$ cat src/rtl/alu_wb_stage_pkg.sv
// Shared constants and helpers for the ALU writeback/commit stage.
package alu_wb_stage_pkg;

  // CR source select
  localparam logic [1:0] CR_SEL_ADD  = 2'd0;
  localparam logic [1:0] CR_SEL_CMP  = 2'd1;
  localparam logic [1:0] CR_SEL_CMPL = 2'd2;
  localparam logic [1:0] CR_SEL_NONE = 2'd3;

  // XER bit indices inside the 3-bit {SO, OV, CA} vector
  localparam int XER_SO = 2;
  localparam int XER_OV = 1;
  localparam int XER_CA = 0;

  // Bit positions inside a 4-bit CR field
  localparam int CRF_LT = 3;
  localparam int CRF_GT = 2;
  localparam int CRF_EQ = 1;
  localparam int CRF_SO = 0;

  // Field 0 is the most significant nibble, so field bf has its LSB at 28 - 4*bf.
  function automatic logic [4:0] cr_field_lsb(input logic [2:0] bf);
    return 5'd28 - {bf, 2'b00};
  endfunction

endpackage

$ cat src/rtl/alu_wb_stage_cr_field_gen.sv
// Builds a 4-bit CR field {LT, GT, EQ, SO} from the selected ALU flag pair.
// Also used by the compare-immediate path, so it has no state of its own.
module cr_field_gen
  import alu_wb_stage_pkg::*;
(
  input  logic [1:0] cr_sel,
  input  logic [1:0] add_cr,
  input  logic [1:0] cmp_cr,
  input  logic [1:0] cmpl_cr,
  input  logic       so_in,
  output logic       field_valid,
  output logic [3:0] field
);

  logic [1:0] pair;

  // Select the flag pair, then expand {a, b} into LT/GT/EQ with GT = neither.
  always_comb begin
    pair        = 2'b00;
    field_valid = 1'b1;
    unique case (cr_sel)
      CR_SEL_ADD:  pair = add_cr;
      CR_SEL_CMP:  pair = cmp_cr;
      CR_SEL_CMPL: pair = cmpl_cr;
      default:     field_valid = 1'b0;
    endcase
    field         = 4'b0000;
    field[CRF_LT] = pair[1];
    field[CRF_GT] = ~pair[1] & ~pair[0];
    field[CRF_EQ] = pair[0];
    field[CRF_SO] = so_in;
  end

endmodule

$ cat src/rtl/alu_wb_stage.sv
// Writeback/commit stage after the ALU: one-entry GPR writeback register with
// valid/ready handshake, architectural XER[SO,OV,CA] and CR ownership.
module alu_wb_stage
  import alu_wb_stage_pkg::*;
#(
  parameter int XLEN  = 32,
  parameter int RADDR = 5
) (
  input  logic             clk,
  input  logic             reset_n,
  input  logic             in_valid,
  output logic             in_ready,
  input  logic [RADDR-1:0] in_rt,
  input  logic             in_wr_rt,
  input  logic             in_rc,
  input  logic [1:0]       in_cr_sel,
  input  logic [2:0]       in_bf,
  input  logic             in_oe,
  input  logic             in_set_ca,
  input  logic [XLEN-1:0]  in_result,
  input  logic [1:0]       in_add_cr,
  input  logic [1:0]       in_cmp_cr,
  input  logic [1:0]       in_cmpl_cr,
  input  logic             in_ca,
  input  logic             in_ov,
  input  logic             flush,
  input  logic             xer_wr_en,
  input  logic [2:0]       xer_wr_data,
  output logic             out_valid,
  input  logic             out_ready,
  output logic [RADDR-1:0] out_rt,
  output logic [XLEN-1:0]  out_data,
  output logic [2:0]       xer,
  output logic             xer_ca,
  output logic [31:0]      cr
);

  logic             accept;
  logic [2:0]       xer_op;
  logic [2:0]       xer_next;
  logic             so_for_cr;
  logic             crf_valid;
  logic [3:0]       crf;
  logic [4:0]       crf_lsb;
  logic [31:0]      cr_next;
  logic             out_valid_next;
  logic [RADDR-1:0] out_rt_next;
  logic [XLEN-1:0]  out_data_next;

  // An mtxer write takes the cycle, so op-driven XER updates never collide with it.
  assign in_ready = reset_n & (~out_valid | out_ready) & ~xer_wr_en;
  assign accept   = in_valid & in_ready & ~flush;
  assign xer_ca   = xer[XER_CA];

  // XER value an accepted op would produce; SO is sticky on overflow.
  always_comb begin
    xer_op = xer;
    if (in_set_ca) xer_op[XER_CA] = in_ca;
    if (in_oe) begin
      xer_op[XER_OV] = in_ov;
      xer_op[XER_SO] = xer[XER_SO] | in_ov;
    end
  end

  // Adds record the post-update SO; compares record the SO already in XER.
  assign so_for_cr = (in_cr_sel == CR_SEL_ADD) ? xer_op[XER_SO] : xer[XER_SO];

  cr_field_gen u_cr_field_gen (
    .cr_sel      (in_cr_sel),
    .add_cr      (in_add_cr),
    .cmp_cr      (in_cmp_cr),
    .cmpl_cr     (in_cmpl_cr),
    .so_in       (so_for_cr),
    .field_valid (crf_valid),
    .field       (crf)
  );

  assign crf_lsb = cr_field_lsb(in_bf);

  // Next XER: explicit mtxer wins (flush does not block it), else accepted op.
  always_comb begin
    xer_next = xer;
    if (xer_wr_en)   xer_next = xer_wr_data;
    else if (accept) xer_next = xer_op;
  end

  // Next CR: replace only the addressed field, and only for record forms.
  always_comb begin
    cr_next = cr;
    if (accept && in_rc && crf_valid)
      cr_next = (cr & ~(32'hF << crf_lsb)) | ({28'd0, crf} << crf_lsb);
  end

  // Next writeback register: flush kills, accept loads, drain clears valid.
  always_comb begin
    out_valid_next = out_valid;
    out_rt_next    = out_rt;
    out_data_next  = out_data;
    if (flush) begin
      out_valid_next = 1'b0;
    end else if (accept && in_wr_rt) begin
      out_valid_next = 1'b1;
      out_rt_next    = in_rt;
      out_data_next  = in_result;
    end else if (out_ready) begin
      out_valid_next = 1'b0;
    end
  end

  // State registers with synchronous active-low reset.
  always_ff @(posedge clk) begin
    if (!reset_n) begin
      out_valid <= 1'b0;
      out_rt    <= '0;
      out_data  <= '0;
      xer       <= 3'b000;
      cr        <= 32'd0;
    end else begin
      out_valid <= out_valid_next;
      out_rt    <= out_rt_next;
      out_data  <= out_data_next;
      xer       <= xer_next;
      cr        <= cr_next;
    end
  end

endmodule

$ cat config.mk
export PLATFORM = ihp-sg13g2
export DESIGN_NAME = alu_wb_stage
export DESIGN_NICKNAME = d
export VERILOG_FILES = /design/src/rtl/alu_wb_stage_pkg.sv /design/src/rtl/alu_wb_stage_cr_field_gen.sv /design/src/rtl/alu_wb_stage.sv
export SDC_FILE = /design/constraint.sdc
export NUM_CORES = 1
export LEC_CHECK = 0
export ABC_AREA = 1
export CORE_MARGIN = 20
export CORE_UTILIZATION = 45
export DETAILED_ROUTE_END_ITERATION = 10
export DONT_BUFFER_PORTS = 1
export SETUP_SLACK_MARGIN = 0.02
export SYNTH_ARGS = -nofsm -noshare
export SYNTH_HDL_FRONTEND = slang
export SYNTH_SLANG_ARGS = --single-unit
$ cat constraint.sdc
create_clock -name clk -period 1.9 [get_ports clk]
set_input_delay 0.285 -clock clk [delete_from_list [all_inputs] [get_ports clk]]
set_output_delay 0.285 -clock clk [all_outputs]
set_load 0.005 [all_outputs]
Word level (Yosys, flattened, before mapping)
Index checks and enable logic that the tools add are counted.
{"block": "classes", "addsub": 1, "mul": 0, "div": 0, "n_lt_le_gt_ge": 0, "eq_ne": 2, "shift": 2, "n_mux": 9, "bitwise_logic": 16, "n_reduce_logical": 13}
{"op": "32-bit AND", "count": 1}
{"op": "32-bit inverter", "count": 1}
{"op": "32-bit bitwise OR", "count": 1}
{"op": "4-bit by 5-bit << shifter with 32-bit output", "count": 1}
{"op": "4-bit by 5-bit << shifter with 32-bit output, first input constant", "count": 1}
{"op": "2-bit nonzero test", "count": 4}
{"op": "3-bit two-way mux", "count": 2}
{"op": "1-bit inverter", "count": 6}
{"op": "2-bit one-hot mux with 3 select lines", "count": 1}
{"op": "2-bit AND reduction", "count": 3}
{"op": "1-bit AND", "count": 5}
{"op": "1-bit two-way mux", "count": 5}
{"op": "5-bit subtractor, first input constant", "count": 1}
{"op": "1-bit logical AND", "count": 3}
{"op": "3-bit OR reduction", "count": 1}
{"op": "2-bit by 1-bit equality test with 1-bit output, second input constant", "count": 1}
{"op": "2-bit equality test, second input constant", "count": 1}
{"op": "2-bit logical NOT", "count": 1}
{"op": "2-bit two-way mux", "count": 1}
{"op": "1-bit bitwise OR", "count": 2}
{"op": "2-bit OR reduction", "count": 1}
{"block": "word_totals", "ff_bits": 73, "latchBits": 0, "ramBits": 0, "romBits": 0, "output_inout_bits": 75, "memories": 0}

Logic depth before layout (Yosys ltp)
Gate-level depths: netlist (run 1).
{"block": "depth", "ltp_word": 8, "depth_mapped": 9, "mapped_depth_nobuf": 8}

Cells and area by module
Synthesis (run 1) repeated with hierarchy kept, for this count alone.
{"block": "hier_totals", "cells_unflattened": 473, "area_unflattened_um2": 7413.6}
{"mod": "alu_wb_stage", "instances": 1, "cells_per_inst": 459, "area_each_um2": 7299.3, "seq_area_each_um2": 3576.2}
{"mod": "cr_field_gen", "instances": 1, "cells_per_inst": 14, "area_each_um2": 114.3, "seq_area_each_um2": 0.0}

Worst setup path after synthesis (run 1)
No wires, ideal clock.
{"block": "synth_path", "kind": "input -> register", "from": "input port out_ready", "to": "register out_data[18]", "setup_time_ps": 119, "arrival_time_ps": 890, "required_time_ps": 1781, "path_slack_ps": 892, "stages": 9, "n_path_buf": 2, "path_cell_list": "inv_1 nand2_1 nand2_1 nor2b_2 nand2_2 buf_4 buf_4 o21ai_1 nor2_1"}
{"block": "synth_via", "elab_chain_cells": 7}
{"element": "from (decl)", "line_no": "alu_wb_stage.sv:30", "source": "input logic out_ready,"}
{"element": "1-bit bitwise OR", "line_no": "alu_wb_stage.sv:51", "source": "assign in_ready = reset_n & (~out_valid | out_ready) & ~xer_wr_en;"}
{"element": "1-bit AND (2 in series)", "line_no": "alu_wb_stage.sv:51"}
{"element": "1-bit AND (2 in series)", "line_no": "alu_wb_stage.sv:52", "source": "assign accept = in_valid & in_ready & ~flush;"}
{"element": "1-bit logical AND", "line_no": "alu_wb_stage.sv:101", "source": "end else if (accept && in_wr_rt) begin"}
{"element": "2-bit AND reduction (no source line)"}
{"element": "to (signal assigned)", "line_no": "alu_wb_stage.sv:121", "source": "out_data <= out_data_next;"}
{"element": "to (decl)", "line_no": "alu_wb_stage.sv:32", "source": "output logic [XLEN-1:0] out_data,"}
No other way between the ends.
A chain may end at the register's enable or synchronous reset.

Final worst setup path (run 1)
{"block": "layout_path", "from": "register out_valid", "to": "register out_data[10]"}
{"block": "layout_via", "elab_chain_cells": 8}
{"element": "from (decl)", "line_no": "alu_wb_stage.sv:29", "source": "output logic out_valid,"}
{"element": "from (signal assigned)", "line_no": "alu_wb_stage.sv:119", "source": "out_valid <= out_valid_next;"}
{"element": "1-bit inverter", "line_no": "alu_wb_stage.sv:51"}
{"element": "1-bit bitwise OR", "line_no": "alu_wb_stage.sv:51"}
{"element": "1-bit AND (2 in series)", "line_no": "alu_wb_stage.sv:51"}
{"element": "1-bit AND (2 in series)", "line_no": "alu_wb_stage.sv:52"}
{"element": "1-bit logical AND", "line_no": "alu_wb_stage.sv:101"}
{"element": "2-bit AND reduction (no source line)"}
No other way between the ends.

==> results_dict.tcl, run 1 <==
set metrics [dict create \
    status "finished with violations" \
    violations "max-fanout violations" \
    drv_slew 0 \
    slowest_stage "dfrbpq_1" \
    ir_worst_vdd_uv 4510 \
    nNetsFinal 593 \
    cts_setup_buffers 0 \
    total_leakage_power_uw 0.439 \
    critPathArrivalTime_ps 1520 \
    chipHeight_um 160 \
    post-synth-top-area-cell "dfrbpq_1" \
    cts_tree "built" \
    hold_viol 0 \
    post_cts_resized 0 \
    clock.fmax_mhz 759 \
    design_area_um2 7400 \
    powerDensity_nw_per_um2 444 \
    route.detailed.drc 0 \
    holdBufCountCts 0 \
    die_x_um 160 \
    worst-path-buf-inv 3 \
    rows 31 \
    finClkSkew_ps 6.94 \
    core-area_um2 14100 \
    routed_via_density 5.17 \
    worstSetupPathType "reg2reg" \
    num_tap_cells 0 \
    cp_max_fo 8 \
    worstMarginPinSlew_ps 412 \
    max_slew_margin_pct 83.6 \
    drive_above_1_share_pct 6.54 \
    n_antenna_cell 0 \
    fillCellCount 839 \
    yosysTopAreaCellShare_pct 54.9 \
    finalCriticalPeriod_ps 1320 \
    syn_area_um2 6520 \
    place_hpwl_um 10500 \
    startpoint_type "flop" \
    seq_area_um2 3580 \
    required_ps 2110 \
    avgSynthCellArea_um2 14.7 \
    avgRoutedWirePerCell_um 24.8 \
    dpl_cell_area_um2 6970 \
    ys_types 20 \
    h-tree-depth 4 \
    start_util_pct 46.4 \
    place.gp.congestion 0.568 \
    netlist_instances 443 \
    dr.pass1.iters 4 \
    hold_path.class "in2reg" \
    finalSetupViolCount 0 \
    cts_buffers 17 \
    vias 2767 \
    port_buffers 0 \
    drv_fanout 1 \
    grt_antenna_before_repair 0 \
    critPathTopFamily "simple AND/OR/NAND/NOR gates" \
    synthToLayoutAreaGrowth_pct 13.5 \
    ys_seq_area_share_pct 54.9 \
    critPathMaxStageDelay_ps 200 \
    clock_path_buffers 2 \
    grt_first_pass_wirelength_um 20100 \
    most-common-layout-cells "nor2_1 (92), nand2_1 (91), dfrbpq_1 (73), tiehi (73), inv_1 (53)" \
    grt_use_total_pct 7.10 \
    rsz0062_at_grt "no" \
    insertion_delay_ps 330 \
    timing.setup.tns_ps 0 \
    grt_max_degree 75 \
    final_common_cell "nor2_1" \
    critPathCaptureType "flop" \
    pin_count 138 \
    cts_root_buffer "buf_4" \
    die_area_um2 25700 \
    overflow 0 \
    cts.sinks 73 \
    cap_viol_max_count 0 \
    clkTransAtPathRegs_ps 30 \
    ys_warn_count 1 \
    path_cells "nand2_1, nand2_1, nor2b_2, nand2_2, inv_4, buf_1, buf_1, nor2_1, nor2_1" \
    wirelength_um 13300 \
    drtIter0Drc 97 \
    fin_crit_sh_pct 69.3 \
    antenna_left 0 \
    multi_input_area_um2 2480 \
    ys_seq_elements 73 \
    first_global_vias 2831 \
    ys_top_cells_by_area "dfrbpq_1 (55%), nor2_1 (10%), nand2_1 (10%), o21ai_1 (5.7%), inv_1 (3.8%)" \
]
cell usage after synthesis:
cell type,number
inv_1,46
nor2_2,2
nand2_1,91
nor3_1,8
inv_4,1
a21oi_1,6
inv_2,1
buf_1,9
nand2b_1,1
nor2b_2,3
tiehi,1
nor3_2,8
nor2_1,92
nand3_1,22
nand2_2,2
dfrbpq_1,73
buf_4,5
buf_2,5
o21ai_1,41
nor2b_1,26
layer usage:
metal,up-vias,track usage [%],wire [um]
Metal2,1211,17.4,7080
Metal1,1534,-,-
Metal3,22,11.7,6120
Metal4,0,0,85
Metal5,-,0,0
worst register-to-register path, stage by stage (launching register included):
cell and delay, ps:
dfrbpq_1 200, nand2_1 80, nand2_1 100, nor2b_2 130, nand2_2 130, inv_4 60, buf_1 150, buf_1 200
nor2_1 70, nor2_1 70
per-stage QoR:
stage | worst slack, ps | utilization, % | hold slack [ps] | cells | total power [uW]
after detailed placement | 467 | 49.6 | 319 | 511 | 2240
after global routing | 429 | 52.6 | 50.6 | 535 | 3390
after floorplan | 892 | - | 284 | 515 | 2230
final | 583 | 52.6 | 54.3 | 535 | 3290
after CTS | 558 | 52.6 | 57.8 | 535 | 3320
after global placement | 542 | 49.6 | 319 | 511 | 2240
path summary, 6_finish.rpt:
path,startpoint,to,slack (ps),cells past startpoint
setup / recovery,out_valid,out_data[10],580,9
hold / removal,reset_n,xer[1],50,2
setup reg to reg,out_valid,out_data[10],580,9
hold reg to reg,out_data[12],out_data[12],320,2
cell families (layout without fill, tap and decap cells):
kind of cell           Yosys count  count (layout)  synth area share [%]
DFF                             73              73                  54.9
AOI/OAI and AO/OA               47              47                  6.54
buffers and inverters           67              87                  6.93
and+or+nand+nor                255             255                  31.6
other                            1              73                 0.111
power breakdown:
part           internal [uW]  switching [uW]
logic                   29.0            74.6
registers               2110            12.3
clock network            645             419
final cells by class:
class	instances	area share, %
inverters	48	3.63
clock inverters	7	0.515
multi-input cells	302	33.6
clock buffers	17	5.30
tie cells	73	7.16
flip-flops and latches	73	48.3
repair buffers	15	1.50
registers in the layout (all words and copies together) (netlist names):
register,count
cr,32
out_rt,5
xer,3
out_data,32
out_valid,1
(Power assumes the default switching activity.)
==> run 2, diff against run 1 <==
==> constraint.sdc (replaced) <==
create_clock -name clk -period 1.1 [get_ports clk]
set_input_delay 0.165 -clock clk [delete_from_list [all_inputs] [get_ports clk]]
set_output_delay 0.165 -clock clk [all_outputs]
set_load 0.005 [all_outputs]
==> run 2 against run 1 <==
Net effect: first-iteration DRC count increased by 9.3%; largest cell class unchanged; critical path depth stayed put; die area stayed put; fmax increased by 32%; combinational power rose to 3.2 times the previous value; the run still ends with max-fanout violations unresolved; highest routed layer is now Metal5; flip-flop and latch count is the same.
==> results_dict.tcl, run 2 (synthesis results as in run 1) <==
set metrics [dict create \
    worstSetupPathType "reg2reg" \
    dr.pass1.iters 4 \
    port_buffers 0 \
    worstMarginPinSlew_ps 275 \
    n_antenna_cell 0 \
    grt_first_pass_wirelength_um 20200 \
    cts_buffers 17 \
    status "finished with violations" \
    rows 31 \
    drv_slew 0 \
    num_tap_cells 0 \
    clock.fmax_mhz 1000 \
    cts_tree "built" \
    core-area_um2 14100 \
    timing.rr.end "out_data[15]" \
    wirelength_um 14200 \
    pin_count 138 \
    critPathArrivalTime_ps 1190 \
    synthToLayoutAreaGrowth_pct 28.6 \
    finClkSkew_ps 2.93 \
    path_cells "nand2_2, nand2_2, nor2b_2, nand2_2, inv_4, buf_8, buf_8, nor2_1, nor2_1" \
    reg2reg_depth 9 \
    timing.setup.tns_ps 0 \
    avgRoutedWirePerCell_um 24.0 \
    rsz0062_at_grt "no" \
    finalSetupViolCount 0 \
    cap_viol_max_count 0 \
    r2r_setup_slack_ps 100 \
    startpoint_type "flop" \
    hold_path.class "in2reg" \
    final_common_cell "nor2_1" \
    critPathMaxStageDelay_ps 190 \
    first_global_vias 2778 \
    stdcell_count 590 \
    clock_path_buffers 2 \
    cp_max_fo 8 \
    hp-start "in_result[2]" \
    whs_path_depth 2 \
    hold_viol 0 \
    finalCriticalPeriod_ps 996 \
    total_leakage_power_uw 0.406 \
    drive_above_1_share_pct 8.81 \
    max_slew_margin_pct 89.0 \
    powerDensity_nw_per_um2 692 \
    violations "max-fanout violations" \
    grt_max_degree 75 \
    h-tree-depth 4 \
    grt_use_total_pct 7.11 \
    place.gp.congestion 0.572 \
    grt_antenna_before_repair 0 \
    vias 3019 \
    cts_root_buffer "buf_4" \
    drtIter0Drc 106 \
    cts.sinks 73 \
    antenna_left 0 \
    crit_top_cell "nand2_2" \
    routed_via_density 5.12 \
    reg_top3 "cr x32, out_data x32, out_rt x5" \
    insertion_delay_ps 330 \
    clkTransAtPathRegs_ps 30 \
    die_area_um2 25700 \
    whs_endpoint "out_data[2]" \
    route.detailed.drc 0 \
    start_util_pct 46.4 \
    die_x_um 160 \
    critPathCaptureType "flop" \
    placed_cells 521 \
    ir_worst_vdd_uv 9370 \
    place_hpwl_um 10700 \
    overflow 0 \
    chipHeight_um 160 \
    hold_ws_ps 16.0 \
    r2r_start "out_valid" \
    nNetsFinal 648 \
    drv_fanout 2 \
    finalPower_uw 5800 \
    final_util_pct 59.6 \
    fin_crit_sh_pct 90.6 \
    required_ps 1300 \
    most-common-layout-cells "nor2_1 (92), nand2_1 (89), tiehi (73), dfrbpq_1 (72), inv_1 (53)" \
    slowest_stage "dfrbpq_2" \
]
==> run 2: worst max path at each step <==
stage	start	endpoint	slack [ps]	cells past startpoint
2_1_floorplan	out_ready	out_data[18]	210	9
6_report	out_valid	out_data[15]	100	9
5_1_grt	out_valid	out_data[22]	10	8
4_1_cts	out_valid	cr[26]	30	9
3_3_place_gp	reset_n	cr[27]	60	10
3_5_place_dp	reset_n	cr[26]	-30	10
==> run 2: per-layer routing <==
metal / routed length, um / vias up / global-route usage [%] / share of wire [%]
Metal5: 18 / - / 0 / 0.13
Metal4: 110 / 2 / 0 / 0.78
Metal2: 7770 / 1340 / 17.6 / 55
Metal3: 6270 / 34 / 11.5 / 44
Metal1: - / 1643 / - / -
==> run 2: final cells by class <==
cell class	count	area [um^2]
multi-input combinational	302	2490
timing repair buffer	70	1090
clock buffer	17	392
sequential	73	3580
inverter	48	269
clock inverter	7	38.1
tie	73	530
fill	744	5680
==> run 2: what timing repair did <==
action	CTS	global route
setup endpoints to repair	1	43
setup buffers	0	1
hold buffers	5	39
endpoints found under the hold margin	73	38
pin swaps	0	2
resized for setup	2	5
==> run 2: critical path, delay by kind of cell (launching register included) <==
family                 cells  cell delay, ps
buffers and inverters      3             250
DFF                        1             190
and+or+nand+nor            6             440
==> run 2: power by group <==
part,switching [uW],internal (uW),total [uW]
clock,701,1110,1810
combinational,174,154,328
sequential,21.2,3640,3660
==> run 2: metrics by stage <==
stage	instance area (um^2)	worst slack, ps
2_1_floorplan	7040	212
3_3_place_gp	7170	56.7
3_5_place_dp	7170	-28.2
4_1_cts	7690	30.6
5_1_grt	8380	14.2
6_report	8380	104
